--- src/rtl/mux_arb_pkg.sv ---
// Shared definitions for the 4-requester round-robin mux arbiter.
// Requester count, select width, FSM state encoding and the round-robin
// winner search used by mux4_rr_arbiter.
package mux_arb_pkg;

    localparam int NUM_REQ = 4;
    localparam int SEL_W   = 2;

    typedef enum logic {
        ST_IDLE  = 1'b0,
        ST_GRANT = 1'b1
    } state_t;

    // Round-robin pick: first set request bit searching ptr+1, ptr+2, ...
    // modulo NUM_REQ. Scanning from the farthest candidate down to the
    // nearest lets the nearest set bit overwrite the result last.
    // Returns ptr when no bit is set; callers only use it when |req.
    function automatic logic [SEL_W-1:0] rr_pick(
        input logic [NUM_REQ-1:0] req,
        input logic [SEL_W-1:0]   ptr
    );
        logic [SEL_W-1:0] idx;
        rr_pick = ptr;
        for (int k = NUM_REQ; k >= 1; k--) begin
            // k = NUM_REQ truncates to 0 and wraps back to ptr itself
            idx = ptr + SEL_W'(k);
            if (req[idx]) begin
                rr_pick = idx;
            end
        end
    endfunction

endpackage

--- src/rtl/mux4to1.sv ---
// Shared 4:1 data mux, built as a two-level tree of 2:1 selections.
// sel[0] picks within each pair, sel[1] picks between the pairs.
module mux4to1 #(
    parameter int WIDTH = 8
) (
    input  logic [1:0]       i_sel,
    input  logic [WIDTH-1:0] i_d0,
    input  logic [WIDTH-1:0] i_d1,
    input  logic [WIDTH-1:0] i_d2,
    input  logic [WIDTH-1:0] i_d3,
    output logic [WIDTH-1:0] o_y
);

    logic [WIDTH-1:0] w_lo;
    logic [WIDTH-1:0] w_hi;

    // First tree level: one 2:1 cell per input pair
    always_comb begin
        w_lo = i_sel[0] ? i_d1 : i_d0;
        w_hi = i_sel[0] ? i_d3 : i_d2;
    end

    // Second tree level: choose between the pairs
    always_comb begin
        o_y = i_sel[1] ? w_hi : w_lo;
    end

endmodule

--- src/rtl/mux4_rr_arbiter.sv ---
// Round-robin arbiter and sequencer for the shared 4:1 data mux.
// Grants the mux to one requester at a time, drives the registered select
// and registers the selected word with a valid strobe.
// Optional feature: define MUX4_ARB_BURST_LIMIT_EN to end each ownership
// after at most MAX_BURST valid words; undefined, MAX_BURST is ignored.
module mux4_rr_arbiter
    import mux_arb_pkg::*;
#(
    parameter int WIDTH     = 8,
    parameter int MAX_BURST = 8
) (
    input  logic                     clk,
    input  logic                     rst,
    input  logic [NUM_REQ-1:0]       req,
    input  logic [NUM_REQ*WIDTH-1:0] in_data,
    output logic [NUM_REQ-1:0]       grant,
    output logic [SEL_W-1:0]         sel,
    output logic                     busy,
    output logic [WIDTH-1:0]         out_data,
    output logic                     out_valid
);

    // MAX_BURST must be at least 1; a zero or negative value has no legal
    // meaning, so this elaboration branch exists only to name that range.
    if (MAX_BURST < 1) begin : g_max_burst_out_of_range
    end

    state_t                r_state;
    state_t                w_state_nxt;
    logic [NUM_REQ-1:0]    r_grant;
    logic [NUM_REQ-1:0]    w_grant_nxt;
    logic [SEL_W-1:0]      r_sel;
    logic [SEL_W-1:0]      w_sel_nxt;
    logic [SEL_W-1:0]      r_ptr;
    logic [SEL_W-1:0]      w_ptr_nxt;
    logic [WIDTH-1:0]      r_out_data;
    logic [WIDTH-1:0]      w_out_data_nxt;
    logic                  r_out_valid;
    logic                  w_out_valid_nxt;
    logic [SEL_W-1:0]      w_winner;
    logic [WIDTH-1:0]      w_mux_y;
    logic                  w_at_limit;

`ifdef MUX4_ARB_BURST_LIMIT_EN
    localparam int CNT_W = $clog2(MAX_BURST + 1);

    logic [CNT_W-1:0]      r_burst_cnt;
    logic [CNT_W-1:0]      w_burst_cnt_nxt;

    // Ownership ends once MAX_BURST words have been captured
    always_comb begin
        w_at_limit = (r_burst_cnt == CNT_W'(MAX_BURST));
    end
`else
    // Without the burst limit an ownership lasts while its request is high
    always_comb begin
        w_at_limit = 1'b0;
    end
`endif

    // Shared data mux, steered by the registered select of the owner
    mux4to1 #(
        .WIDTH (WIDTH)
    ) u_mux (
        .i_sel (r_sel),
        .i_d0  (in_data[0*WIDTH +: WIDTH]),
        .i_d1  (in_data[1*WIDTH +: WIDTH]),
        .i_d2  (in_data[2*WIDTH +: WIDTH]),
        .i_d3  (in_data[3*WIDTH +: WIDTH]),
        .o_y   (w_mux_y)
    );

    // Round-robin winner relative to the last-granted pointer
    always_comb begin
        w_winner = rr_pick(req, r_ptr);
    end

    // Next-state and next-output logic of the IDLE/GRANT sequencer
    always_comb begin
        // NOTE: every signal gets a hold/default value first so that no
        // path through the case leaves it unassigned (no latch inferred).
        w_state_nxt     = r_state;
        w_grant_nxt     = r_grant;
        w_sel_nxt       = r_sel;
        w_ptr_nxt       = r_ptr;
        w_out_data_nxt  = r_out_data;
        w_out_valid_nxt = 1'b0;
`ifdef MUX4_ARB_BURST_LIMIT_EN
        w_burst_cnt_nxt = r_burst_cnt;
`endif
        case (r_state)
            ST_IDLE: begin
                w_grant_nxt = '0;
                if (|req) begin
                    w_grant_nxt     = NUM_REQ'(1) << w_winner;
                    w_sel_nxt       = w_winner;
                    w_ptr_nxt       = w_winner;
                    w_state_nxt     = ST_GRANT;
`ifdef MUX4_ARB_BURST_LIMIT_EN
                    w_burst_cnt_nxt = '0;
`endif
                end
            end
            ST_GRANT: begin
                if (req[r_sel] && !w_at_limit) begin
                    w_out_data_nxt  = w_mux_y;
                    w_out_valid_nxt = 1'b1;
`ifdef MUX4_ARB_BURST_LIMIT_EN
                    // Increments only below the limit, so it saturates
                    w_burst_cnt_nxt = r_burst_cnt + 1'b1;
`endif
                end else begin
                    // Release: sel keeps its last value, one IDLE cycle follows
                    w_grant_nxt = '0;
                    w_state_nxt = ST_IDLE;
                end
            end
            default: begin
                w_grant_nxt = '0;
                w_state_nxt = ST_IDLE;
            end
        endcase
    end

    // State and output registers with synchronous reset
    always_ff @(posedge clk) begin
        // NOTE: every register here has a defined reset value because the
        // outputs must show known values immediately after reset.
        if (rst) begin
            r_state     <= ST_IDLE;
            r_grant     <= '0;
            r_sel       <= '0;
            r_ptr       <= SEL_W'(NUM_REQ - 1);
            r_out_data  <= '0;
            r_out_valid <= 1'b0;
        end else begin
            // NOTE: non-blocking assignments so every register samples the
            // pre-edge values, independent of statement order.
            r_state     <= w_state_nxt;
            r_grant     <= w_grant_nxt;
            r_sel       <= w_sel_nxt;
            r_ptr       <= w_ptr_nxt;
            r_out_data  <= w_out_data_nxt;
            r_out_valid <= w_out_valid_nxt;
        end
    end

`ifdef MUX4_ARB_BURST_LIMIT_EN
    // Burst counter register
    always_ff @(posedge clk) begin
        if (rst) begin
            r_burst_cnt <= '0;
        end else begin
            r_burst_cnt <= w_burst_cnt_nxt;
        end
    end
`endif

    assign grant     = r_grant;
    assign sel       = r_sel;
    assign busy      = (r_state == ST_GRANT);
    assign out_data  = r_out_data;
    assign out_valid = r_out_valid;

endmodule
--- config.mk ---
export PLATFORM = asap7
export DESIGN_NAME = mux4_rr_arbiter
export DESIGN_NICKNAME = d
export VERILOG_FILES = /design/src/rtl/mux_arb_pkg.sv /design/src/rtl/mux4to1.sv /design/src/rtl/mux4_rr_arbiter.sv
export SDC_FILE = /design/constraint.sdc
export NUM_CORES = 1
export LEC_CHECK = 0
export BUFFER_PORTS_ARGS = -buffer_cell BUFx4_ASAP7_75t_R
export CELL_PAD_IN_SITES_DETAIL_PLACEMENT = 0
export CELL_PAD_IN_SITES_GLOBAL_PLACEMENT = 1
export CORE_MARGIN = 1
export CORE_UTILIZATION = 35
export CORNER = TC
export DETAILED_ROUTE_END_ITERATION = 7
export HOLD_SLACK_MARGIN = 10.0
export PLACE_DENSITY = 0.8
export SYNTH_ARGS = -nofsm -noshare
export SYNTH_HDL_FRONTEND = slang
export SYNTH_SLANG_ARGS = --single-unit
--- constraint.sdc ---
# times in ps, capacitances in fF
create_clock -name clk -period 280 [get_ports clk]
set_input_delay 14 -clock clk [delete_from_list [all_inputs] [get_ports clk]]
set_output_delay 14 -clock clk [all_outputs]
set_load 1 [all_outputs]
Word level (Yosys, flattened, before mapping)
Cells that the tools add are included.
{ "classes": {"n_addsub": 3, "magnitude_cmp": 4, "n_eq_ne": 1, "shift": 1, "muxes": 20, "bitwise": 1, "reduce_logical": 4} }
{ "op_table": {"columns": ["cell", "n"], "rows": [
  ["8-bit two-way mux", 3],
  ["2-bit by 3-bit < comparator with 1-bit output, second input constant", 4],
  ["1-bit binary-select mux with 2-bit select", 4],
  ["4-bit two-way mux", 2],
  ["4-bit case mux with 2 select lines", 1],
  ["1-bit two-way mux", 6],
  ["2-bit two-way mux", 3],
  ["2-bit adder, second input constant", 2],
  ["2-bit AND reduction", 2],
  ["4-bit OR reduction", 1],
  ["1-bit by 2-bit << shifter with 4-bit output, first input constant", 1],
  ["2-bit by 1-bit adder with 2-bit output, second input constant", 1],
  ["2-bit != test, second input constant", 1],
  ["1-bit case mux with 2 select lines", 1],
  ["2-bit OR reduction", 1],
  ["1-bit inverter", 1]
]} }
{ "totals": {"ff_bits": 18, "input_bits": 38, "out_inout_bits": 16, "wordCells": 40} }

Depth between registers and ports, before layout
Gate-level depths: netlist (run 1).
{ "logic_depth": {"ltp_word": 9, "ltp_mapped": 6, "mapped_depth_nobuf": 5} }

Modules after synthesis
A second synthesis (run 1) with hierarchy kept.
{ "unflattened": {"cells_unflattened": 147, "area_unflattened_um2": 17.409} }
{ "by_module_without_submodules": {"columns": ["module", "instances", "cells_each", "area_each_um2", "seq_area_each_um2"], "rows": [
  ["mux4_rr_arbiter", 1, 87, 11.751, 5.249],
  ["mux4to1", 1, 60, 5.657, 0.000]
]} }

Worst setup path after synthesis (run 1)
OpenSTA, ideal clock, no wires.
{ "synth_timing": {"kind": "register -> register", "start": "register r_sel[1] (netlist: sel[1])", "end": "register r_out_data[0] (netlist: out_data[0])", "setup_ps": 20.3, "arrival_time_ps": 226.0, "required_ps": 259.7, "path_slack_ps": 33.7, "path_stages_with_launch": 7, "n_path_buf": 1, "synth_period_minus_slack_ps": 246.3, "cell_sequence": "DFFHQNx1 > INVx4 > OA211x2 > OR3x2 > NOR2x2 > BUFx12f > AO32x2"} }
{ "synth_between": {"elab_chain_cells": 3, "word_cells_on_any_way": 4, "classes_between": "3 x mux; 1 x reduce/logical"} }
{ "synth_rtl": {"columns": ["element", "line", "text"], "rows": [
  ["start: declaration", "mux4_rr_arbiter.sv:32", "logic [SEL_W-1:0] r_sel;"],
  ["start signal: assignment", "mux4_rr_arbiter.sv:141", "r_sel <= w_sel_nxt;"],
  ["1-bit binary-select mux with 2-bit select", "mux4_rr_arbiter.sv:105", "if (req[r_sel] && !w_at_limit) begin"],
  ["1-bit two-way mux (not written as such)", "mux4_rr_arbiter.sv:105", null],
  ["2-bit AND reduction (no line)", null, null],
  ["end signal: assignment", "mux4_rr_arbiter.sv:143", "r_out_data <= w_out_data_nxt;"],
  ["end: declaration", "mux4_rr_arbiter.sv:36", "logic [WIDTH-1:0] r_out_data;"]
]} }
Parallel ways exist; a longest one is shown, timed or not. The select of a mux whose other input is x is not followed.
A chain may end at the register's enable or synchronous reset.

Final worst setup path (run 1)
{ "layout_timing": {"start": "register r_sel[1] (netlist: sel[1])", "end": "register r_out_data[3] (netlist: out_data[3])"} }
The elaborated chain is that of the path after synthesis.

==> summary.txt, run 1 <==
Die
  • Top Ports: 54
  • Die footprint: 76.6 um2
  • Core area: 43.4 um2
  • Starting density of the core: 0.368
  • Die Y: 8.75 um
  • Horiz. Die Dim: 8.75 um
  • Row count: 24

Layout
  • Commonest non-fill, non-tap cell in the layout: BUFx4
  • # diodes: 0
  • Most frequent cells in the layout: BUFx4, INVx1, DFFHQNx1
  • Reg area: 5.25 um2
  • Layout Utilization: 0.527
  • Filler Cell Count: 258
  • Area of the multi-input gates: 8.35 um2
  • Layout overhead on the synthesized area: 43.2%
  • Final #Nets: 239
  • Share of layout cells above drive strength 1: 0.525

Detailed routing
  • Final wirelength: 346 um
  • Residual DRC count: 0
  • 1st-iter DRT viols: 12
  • Antenna violation net count after detailed routing: 0
  • Vias: 1384
  • Via density per instance: 5.58
  • Drt pass-1 iters: 3
  • DR WL/cell: 1.40 um

Yosys
  • Ranking of synthesized cells by area: DFFHQNx1, INVx1, OA211x2, NAND2x1, AO21x1
  • Largest area contributor in the netlist: DFFHQNx1
  • Post-synthesis simple-gate area fraction: 0.221
  • Synthesized-area fraction occupied by xor and xnor cells: 0
  • Synth Warn #: 1
  • Yosys reg bits: 18
  • Register area share after synthesis: 0.329
  • Compound-Gate Fraction of Synth Area: 0.303
  • Largest family of logic cells by synthesized area: compound AO/OA/AOI/OAI gates
  • Async set-reset flop share out of synthesis: 0
  • Post-Syn Area: 16.0 um2
  • Mapped Nets: 182
  • Post-synthesis adder-cell area fraction: 0
  • Top cell type's share of synthesized area: 0.329
  • Syn Inst Count: 144
  • Ys flop type: DFFHQNx1
  • Unique masters post-synth: 25
  • Synthesized area per cell: 0.111 um2

Timing
  • Worst slew margin: 0.767
  • Final setup fails: 0
  • Period utilization: 0.917
  • Fin. Hold Viols: 0
  • Setup TNS: 0 ps
  • Setup Skew: 3.52 ps
  • Fin. max-slew vios: 0
  • RSZ-0062 raised after global routing: no
  • Worst-Margin Slew: 74.6 ps
  • Tmin final: 257 ps
  • Max Fclk: 3890 MHz

Setup path
  • CP Cell Sequence: OA211x2, OR3x2, NOR2x2, AO32x2
  • Reg2Reg Setup Slack: 23 ps
  • Setup crit start kind: flop
  • CP arrival: 290 ps
  • CP max-delay cell: DFFHQNx1
  • CP Max Fanout: 14
  • Crit path largest cell delay: 84 ps
  • Crit end category: flop
  • Crit Path Category: flop to flop
  • CP Data Required Time: 314 ps

Power and ir drop
  • Sequential power share: 0.392
  • Int Power: 0.188 mW
  • Static Leak: 20.7 nW
  • Comb pwr share: 0.458
  • Power Density: 11800 nW/um2
  • Switch share: 0.305
  • Clk pwr share: 0.150
  • Maximum VDD drop: 2.52 mV
  • Net Switching: 0.0824 mW

CTS
  • Clock Latency Late Sink: 45 ps
  • CTS tree: done
  • H-tree depth: 1
  • Root buffer cell: BUFx2
  • Post-CTS sizing: 0
  • CTS buffer count: 3
  • CTS max path bufs: 2
  • Reg clk slew, reported paths: 31 ps
  • Setup bufs post-CTS: 0
  • Clock sink count: 18

Run
  • Number of max-cap violations: 0

Run status
  • Status: complete, no violations

Global route
  • Global route overflow: 0
  • Vias in the first global route: 1395
  • Largest net degree at the start of global routing: 22
  • First-pass GRT wire length: 583 um
  • Total track usage: 0.0581

Min path
  • Hold/Removal Path Class: primary input to flop

Place
  • Gp weighted congestion: 0.483
  • Detailed placement HPWL: 295 um
  • IO Port Bufs: 53
cell type report:
type | instances | area share
Timing Repair Buffer | 57 | 0.251
Clock buffer | 4 | 0.0147
Multi-Input combinational cell | 82 | 0.366
Tap cell | 48 | 0.0613
Inverter | 39 | 0.0772
Sequential cell | 18 | 0.230
critical path: cells and delay by family (launching register included):
kind	cells	cell delay [ps]
compound gates	2	93
simple gates	2	67
flops	1	84
power groups by stage:
stage	logic, mW	registers, mW	clock network [mW]
after floorplan	0.0874	0.107	0
after global placement	0.124	0.109	0
after detailed placement	0.124	0.109	0
after CTS	0.125	0.106	0.0411
after global routing	0.130	0.106	0.0434
final	0.124	0.106	0.0406
repair_timing:
action | CTS | global route
setup endpoints to repair | 0 | 0
hold buffers | 1 | 0
hold endpoints to repair | 2 | 0
flip-flops by register name, indices dropped and copies added (netlist names):
name       count
out_valid      1
grant          4
r_ptr          2
sel            2
out_data       8
busy           1
stage by stage:
step	instances	hold WS [ps]	cell area, um2	setup slack (ps)	power (mW)
2_1_floorplan	144	23.2	16.0	33.7	0.195
3_3_place_gp	243	51.8	22.4	28.8	0.233
3_5_place_dp	243	52.3	22.4	21.2	0.234
4_1_cts	248	13.1	22.8	20.8	0.272
5_1_grt	248	13.7	22.8	15.6	0.280
6_report	248	14.1	22.8	23.2	0.270
path summary, 6_finish.rpt:
kind	startpoint	endpoint	depth (start not counted)
max reg2reg	sel[1]	out_data[3]	4
min reg2reg	grant[3]	grant[3]	2
max	sel[1]	out_data[3]	4
min	rst	sel[0]	4
routing by layer:
| metal | up-vias | track usage | share of wire | wire (um) |
|---|---|---|---|---|
| M2 | 689 | 0.115 | 0.38 | 130 |
| M7 | - | 0 | 0 | 0 |
| M3 | 73 | 0.117 | 0.48 | 166 |
| M4 | 36 | 0.0182 | 0.066 | 23 |
| M6 | 0 | 0 | 0 | 0 |
| M1 | 586 | - | - | - |
| M5 | 0 | 0.0342 | 0.075 | 26 |
cells in the mapped netlist, types with 2 or more instances:
cell type / count
NAND2x1: 14
AND2x2: 10
AOI21x1: 2
OA211x2: 11
AO32x1: 4
OA21x2: 2
AO32x2: 8
BUFx3: 2
INVx1: 37
BUFx2: 2
DFFHQNx1: 18
OR2x2: 8
AND3x1: 2
AO21x1: 13
kinds of logic after synthesis:
| kind of cell | Yosys count |
|---|---|
| AOI/OAI and AO/OA | 43 |
| and+or+nand+nor | 39 |
| buffers and inverters | 44 |
| DFF | 18 |
Note: power is estimated with default switching activity, not from simulation.
==> run 2, diff against run 1 <==
Settings changed: REMOVE_ABC_BUFFERS set to 1.
==> run 2 against run 1 <==
Against the previous run:
- combinational power about the same
- register-to-register slack improved by 3 ps
- non-clock buffer count unchanged
- first-iteration DRC count increased by 83%
- critical path type unchanged
- highest routed layer unchanged
==> summary.txt, run 2 (synthesized netlist as in run 1, its figures left out) <==
Run status
  • Status: complete, no violations

Power and ir drop
  • Maximum VDD drop: 2.28 mV (-9.3%)
  • Static Leak: 20.7 nW (unchanged)
  • Power Density: 11800 nW/um2 (+0.23%)

Layout
  • Most frequent cells in the layout: BUFx4, INVx1, DFFHQNx1
  • Final Cell Area: 22.8 um2 (unchanged)
  • Layout Utilization: 0.527 (unchanged)
  • Commonest non-fill, non-tap cell in the layout: BUFx4
  • Share of layout cells above drive strength 1: 0.525 (unchanged)
  • Fin cells: 248 (unchanged)
  • Filler Cell Count: 245 (-5.0%)
  • Layout overhead on the synthesized area: 43.2% (unchanged)
  • Final #Nets: 239 (unchanged)
  • # diodes: 0 (unchanged)
  • Max reg flops: 8 (unchanged)

CTS
  • Clock Latency Late Sink: 45 ps (about the same)
  • Reg clk slew, reported paths: 31 ps (about the same)
  • H-tree depth: 1 (unchanged)
  • Setup bufs post-CTS: 0 (unchanged)
  • CTS max path bufs: 2 (unchanged)
  • CTS tree: done
  • Clock sink count: 18 (unchanged)
  • Post-CTS sizing: 0 (unchanged)
  • CTS buffer count: 3 (unchanged)
  • Root buffer cell: BUFx2

Setup path
  • CP Max Fanout: 14 (unchanged)
  • Crit Path Category: flop to flop
  • CP max-delay cell: DFFHQNx1
  • CP Cell Sequence: OA211x2, OR3x2, NOR2x2, AO32x2
  • CP Data Required Time: 313 ps (about the same)
  • Crit end category: flop
  • Setup crit start kind: flop
  • Bufs and invs on worst path: 0 (unchanged)
  • Crit path largest cell delay: 80 ps (-4 ps)
  • CP arrival: 287 ps (-4 ps)
  • Delay-heaviest family, CP: compound AO/OA/AOI/OAI gates

Die
  • Top Ports: 54 (unchanged)
  • Core area: 43.4 um2 (unchanged)
  • Horiz. Die Dim: 8.75 um (unchanged)
  • Die footprint: 76.6 um2 (unchanged)
  • Row count: 24 (unchanged)
  • Die Y: 8.75 um (unchanged)
  • Starting density of the core: 0.368 (unchanged)

Place
  • Pre-CTS setup slack: 28.8 ps (+7.56 ps)
  • Placed cell areas: 22.4 um2 (unchanged)
  • IO Port Bufs: 53 (unchanged)
  • Detailed placement HPWL: 307 um (+4.1%)
  • Gp weighted congestion: 0.516 (+6.9%)
  • Dpl cells: 243 (unchanged)

Detailed routing
  • Residual DRC count: 0 (unchanged)
  • WL M3: 168 um (+1.2%)
  • Via density per instance: 5.48 (-1.9%)
  • Vias: 1358 (-1.9%)
  • Drt pass-1 iters: 3 (unchanged)
  • M2 wire length: 132 um (+1.5%)
  • Antenna violation net count after detailed routing: 0 (unchanged)
  • Final wirelength: 354 um (+2.3%)
  • WL M4: 44 um (+91%)
  • 1st-iter DRT viols: 22 (+10)
  • DR WL/cell: 1.43 um (+2.3%)

Timing
  • Fin. Hold Viols: 0 (unchanged)
  • Max Fclk: 3940 MHz (+1.2%)
  • Period utilization: 0.906 (-0.0113)
  • Worst setup margin: 26.3 ps (+3.16 ps)
  • Tmin final: 254 ps (-3.16 ps)
  • Fin. max-slew vios: 0 (unchanged)
  • RSZ-0062 raised after global routing: no
  • Setup TNS: 0 ps (unchanged)
  • Worst-Margin Slew: 64.2 ps (-10.5 ps)
  • Setup Skew: 3.97 ps (+0.452 ps)
  • Final setup fails: 0 (unchanged)
  • Worst slew margin: 0.799 (+0.0327)

Min path
  • Hold/Removal Path Class: primary input to flop

Global route
  • Largest net degree at the start of global routing: 19 (-14%)
  • Total track usage: 0.0623 (+0.00413)
  • GR Util M4: 0.0483 (+0.0300)
  • Grt M2 use: 0.113 (-0.00202)
  • First-pass GRT wire length: 617 um (+5.8%)
  • M3 Track Usage GR: 0.128 (+0.0112)
  • Global route overflow: 0 (unchanged)
  • Vias in the first global route: 1428 (+2.4%)
  • Grt peak-use layer: M3

Run
  • Number of max-cap violations: 0 (unchanged)
run 2: cell counts in the layout (fill, tap and decap cells not counted):
No cell type changed its count.
run 2: through the flow:
stage	total power, mW	hold slack [ps]
after floorplan	0.189	20.9
after global placement	0.233	52.2
after detailed placement	0.234	53.2
after CTS	0.273	13.4
after global routing	0.282	14.1
final	0.271	14.6
run 2: area by class of cell:
type                    instances  area [um2]  share of cell area
clock buffers                   4       0.335              0.0147
inverters                      39        1.76              0.0772
repair buffers                 57        5.74               0.251
flip-flops and latches         18        5.25               0.230
well taps                      48        1.40              0.0613
multi-input cells              82        8.35               0.366
run 2: tightest hold or removal path: stages:
cell	delay, ps
BUFx2	13
BUFx4	25
AO21x1	17
AOI21x1	8
run 2: repair_timing:
action / 4_1_cts / 5_1_grt
hold buffers: 1 / 0
endpoints found under the setup margin: 0 / 0
hold endpoints to repair: 2 / 0
run 2: routing by layer:
metal  vias to the layer above  share of wire
M6                           0              0
M7                           -              0
M2                         688           0.37
M3                          64           0.47
M5                           0          0.025
M1                         586              -
M4                          20           0.12
run 2: power by group:
part	internal [mW]	switching, mW	total [mW]
registers	0.0963	0.00884	0.105
clock network	0.0176	0.0231	0.0407
logic	0.0737	0.0511	0.125
run 2: final timing paths:
| path | from | end | slack (ps) | depth (start not counted) |
|---|---|---|---|---|
| max reg2reg | sel[1] | out_data[0] | 26 | 4 |
| min reg2reg | grant[1] | grant[1] | 63 | 2 |
| min | rst | sel[0] | 15 | 4 |
| max | sel[1] | out_data[0] | 26 | 4 |
==> run 3, diff against run 2 <==
--- a/config.mk
+++ b/config.mk
@@ -16,4 +16,5 @@
 export PLACE_DENSITY = 0.8
 export REMOVE_ABC_BUFFERS = 1
+export SKIP_CTS_REPAIR_TIMING = 1
 export SYNTH_ARGS = -nofsm -noshare
 export SYNTH_HDL_FRONTEND = slang
==> constraint.sdc (replaced) <==
# times in ps, capacitances in fF
create_clock -name clk -period 280 [get_ports clk]
set_input_delay 28 -clock clk [delete_from_list [all_inputs] [get_ports clk]]
set_output_delay 28 -clock clk [all_outputs]
set_load 1 [all_outputs]
==> run 3 against run 2 <==
Against the previous run:
- sequential cell count stayed put
- hold slack got worse by 2.2 ps
- via count fell by 0.22%
- fmax down 1.2%
- critical path type is now flop to primary output
- clock skew down 1.2 ps
- wire length fell by 0.28%
- register-to-register slack improved by 4 ps
- die area unchanged
- worst setup slack worse by 3.1 ps
- clock power is 2% higher
- sequential power about the same
- combinational power about the same
==> summary.txt, run 3 (synthesized netlist as in run 1, its figures left out) <==
Timing
  • Max Fclk: 3890 MHz (-1.2%)
  • RSZ-0062 raised after global routing: no
  • Worst slew margin: 0.800 (about the same)
  • Final setup fails: 0 (unchanged)
  • Setup Skew: 2.81 ps (-1.16 ps)
  • Final hold slack: 12.4 ps (-2.22 ps)
  • Fin. max-slew vios: 0 (unchanged)
  • Period utilization: 0.917 (+0.0111)
  • Tmin final: 257 ps (+3.10 ps)
  • Worst-Margin Slew: 64.1 ps (-0.0563 ps)
  • Fin. Hold Viols: 0 (unchanged)

Min path
  • Hold depth: 3 (-1)
  • Min-delay src: rst
  • Hold/Removal Path Class: primary input to flop
  • Worst Hold Path EP: sel[0]

Layout
  • Fin cells: 247 (-0.40%)
  • Max reg flops: 8 (unchanged)
  • Final #Nets: 238 (-0.42%)
  • Layout overhead on the synthesized area: 42.8%
  • Commonest non-fill, non-tap cell in the layout: BUFx4
  • Most frequent cells in the layout: BUFx4, INVx1, DFFHQNx1
  • # diodes: 0 (unchanged)
  • Share of layout cells above drive strength 1: 0.523 (-0.00239)

Detailed routing
  • Vias: 1355 (-0.22%)
  • Antenna violation net count after detailed routing: 0 (unchanged)
  • Via density per instance: 5.49 (+0.18%)
  • Final wirelength: 353 um (-0.28%)
  • DR WL/cell: 1.43 um (+0.12%)
  • 1st-iter DRT viols: 24 (+9.1%)
  • Residual DRC count: 0 (unchanged)
  • Drt pass-1 iters: 3 (unchanged)

Power and ir drop
  • Comb pwr share: 0.460 (about the same)
  • Maximum VDD drop: 2.40 mV (+5.0%)
  • Power Density: 11900 nW/um2 (+0.56%)
  • Int Power: 0.187 mW (-0.10%)
  • Sequential power share: 0.387 (-0.002)
  • Net Switching: 0.0839 mW (+1.0%)
  • Clk pwr share: 0.153 (+0.003)
  • Switch share: 0.309 (+0.00240)
  • Static Leak: 20.6 nW (-0.33%)

Setup path
  • Setup crit start kind: flop
  • Start of the worst register-to-register path: sel[1]
  • Worst R2R End: out_data[2]
  • Crit end category: primary output
  • CP Max Fanout: 18 (+4)
  • Crit Path Category: flop to primary output
  • Reg2Reg Setup Slack: 30 ps (+4 ps)
  • CP Data Required Time: 252 ps (-61 ps)
  • R2R cell count: 4 (unchanged)
  • CP arrival: 229 ps (-58 ps)

Global route
  • M3 Track Usage GR: 0.118 (-0.00954)
  • Vias in the first global route: 1372 (-3.9%)
  • Grt M2 use: 0.118 (+0.00478)
  • Total track usage: 0.0608 (-0.00151)
  • GR Util M4: 0.0440 (-0.00429)
  • First-pass GRT wire length: 605 um (-1.9%)
  • Largest net degree at the start of global routing: 19 (unchanged)
  • Global route overflow: 0 (unchanged)
  • Grt peak-use layer: M3

Die
  • Core area: 43.4 um2 (unchanged)
  • Die Y: 8.75 um (unchanged)
  • Starting density of the core: 0.368 (unchanged)
  • Top Ports: 54 (unchanged)
  • Row count: 24 (unchanged)
  • Die footprint: 76.6 um2 (unchanged)
  • Horiz. Die Dim: 8.75 um (unchanged)

Place
  • Dpl cells: 243 (unchanged)
  • IO Port Bufs: 53 (unchanged)
  • Gp weighted congestion: 0.514 (-0.23%)
  • Detailed placement HPWL: 302 um (-1.6%)

Run status
  • Status: complete, no violations

CTS
  • CTS buffer count: 3 (unchanged)
  • Clock Latency Late Sink: 45 ps (about the same)
  • CTS max path bufs: 2 (unchanged)
  • CTS tree: done
  • H-tree depth: 1 (unchanged)
  • Clock sink count: 18 (unchanged)
  • Reg clk slew, reported paths: 31 ps (about the same)
  • Root buffer cell: BUFx2

Run
  • Number of max-cap violations: 0 (unchanged)
-- run 3: changes by cell type in the layout (fill, tap and decap cells not counted) --
cell and change:
BUFx2 -1
-- run 3: per-stage QoR --
step           cell area, um2  setup TNS [ps]  utilization  setup slack [ps]  power [mW]
6_report                 22.8               0        0.525              23.2       0.271
3_5_place_dp             22.4               0        0.517              29.1       0.234
2_1_floorplan            15.4            -289            -             -23.3       0.189
5_1_grt                  22.8               0        0.525              11.8       0.282
3_3_place_gp             22.4               0        0.517              32.9       0.233
4_1_cts                  22.8               0        0.525              21.5       0.273
-- run 3: final cells by class --
cell class                 instances  area, um2
tap                               48       1.40
timing repair buffer              56       5.67
sequential                        18       5.25
fill                             244       20.6
inverter                          39       1.76
clock buffer                       4      0.335
multi-input combinational         82       8.35
-- run 3: power by group through the flow --
stage | clock, mW | combinational (mW) | sequential, mW
after floorplan | 0 | 0.0749 | 0.114
after global placement | 0 | 0.124 | 0.108
after detailed placement | 0 | 0.125 | 0.109
after CTS | 0.0421 | 0.126 | 0.105
after global routing | 0.0446 | 0.131 | 0.106
final | 0.0415 | 0.125 | 0.105
-- run 3: routing by layer --
metal / vias to the layer above / wire [um]
M7: - / 0
M6: 0 / 0
M5: 0 / 14
M4: 20 / 44
M3: 83 / 164
M2: 668 / 130
M1: 584 / -
-- run 3: worst max-delay path by stage --
stage,start,end,slack [ps]
floorplan,sel[0],out_data[0],-23
global placement,sel[1],out_data[3],33
detailed placement,sel[1],out_data[2],29
CTS,sel[0],sel[0],21
global route,sel[0],sel[0],12
finish,sel[0],sel[0],23
-- run 3: critical path, stage by stage, from the launching register on --
cell      delay (ps)
DFFHQNx1          76
BUFx3             44
INVx2             26
BUFx4             34
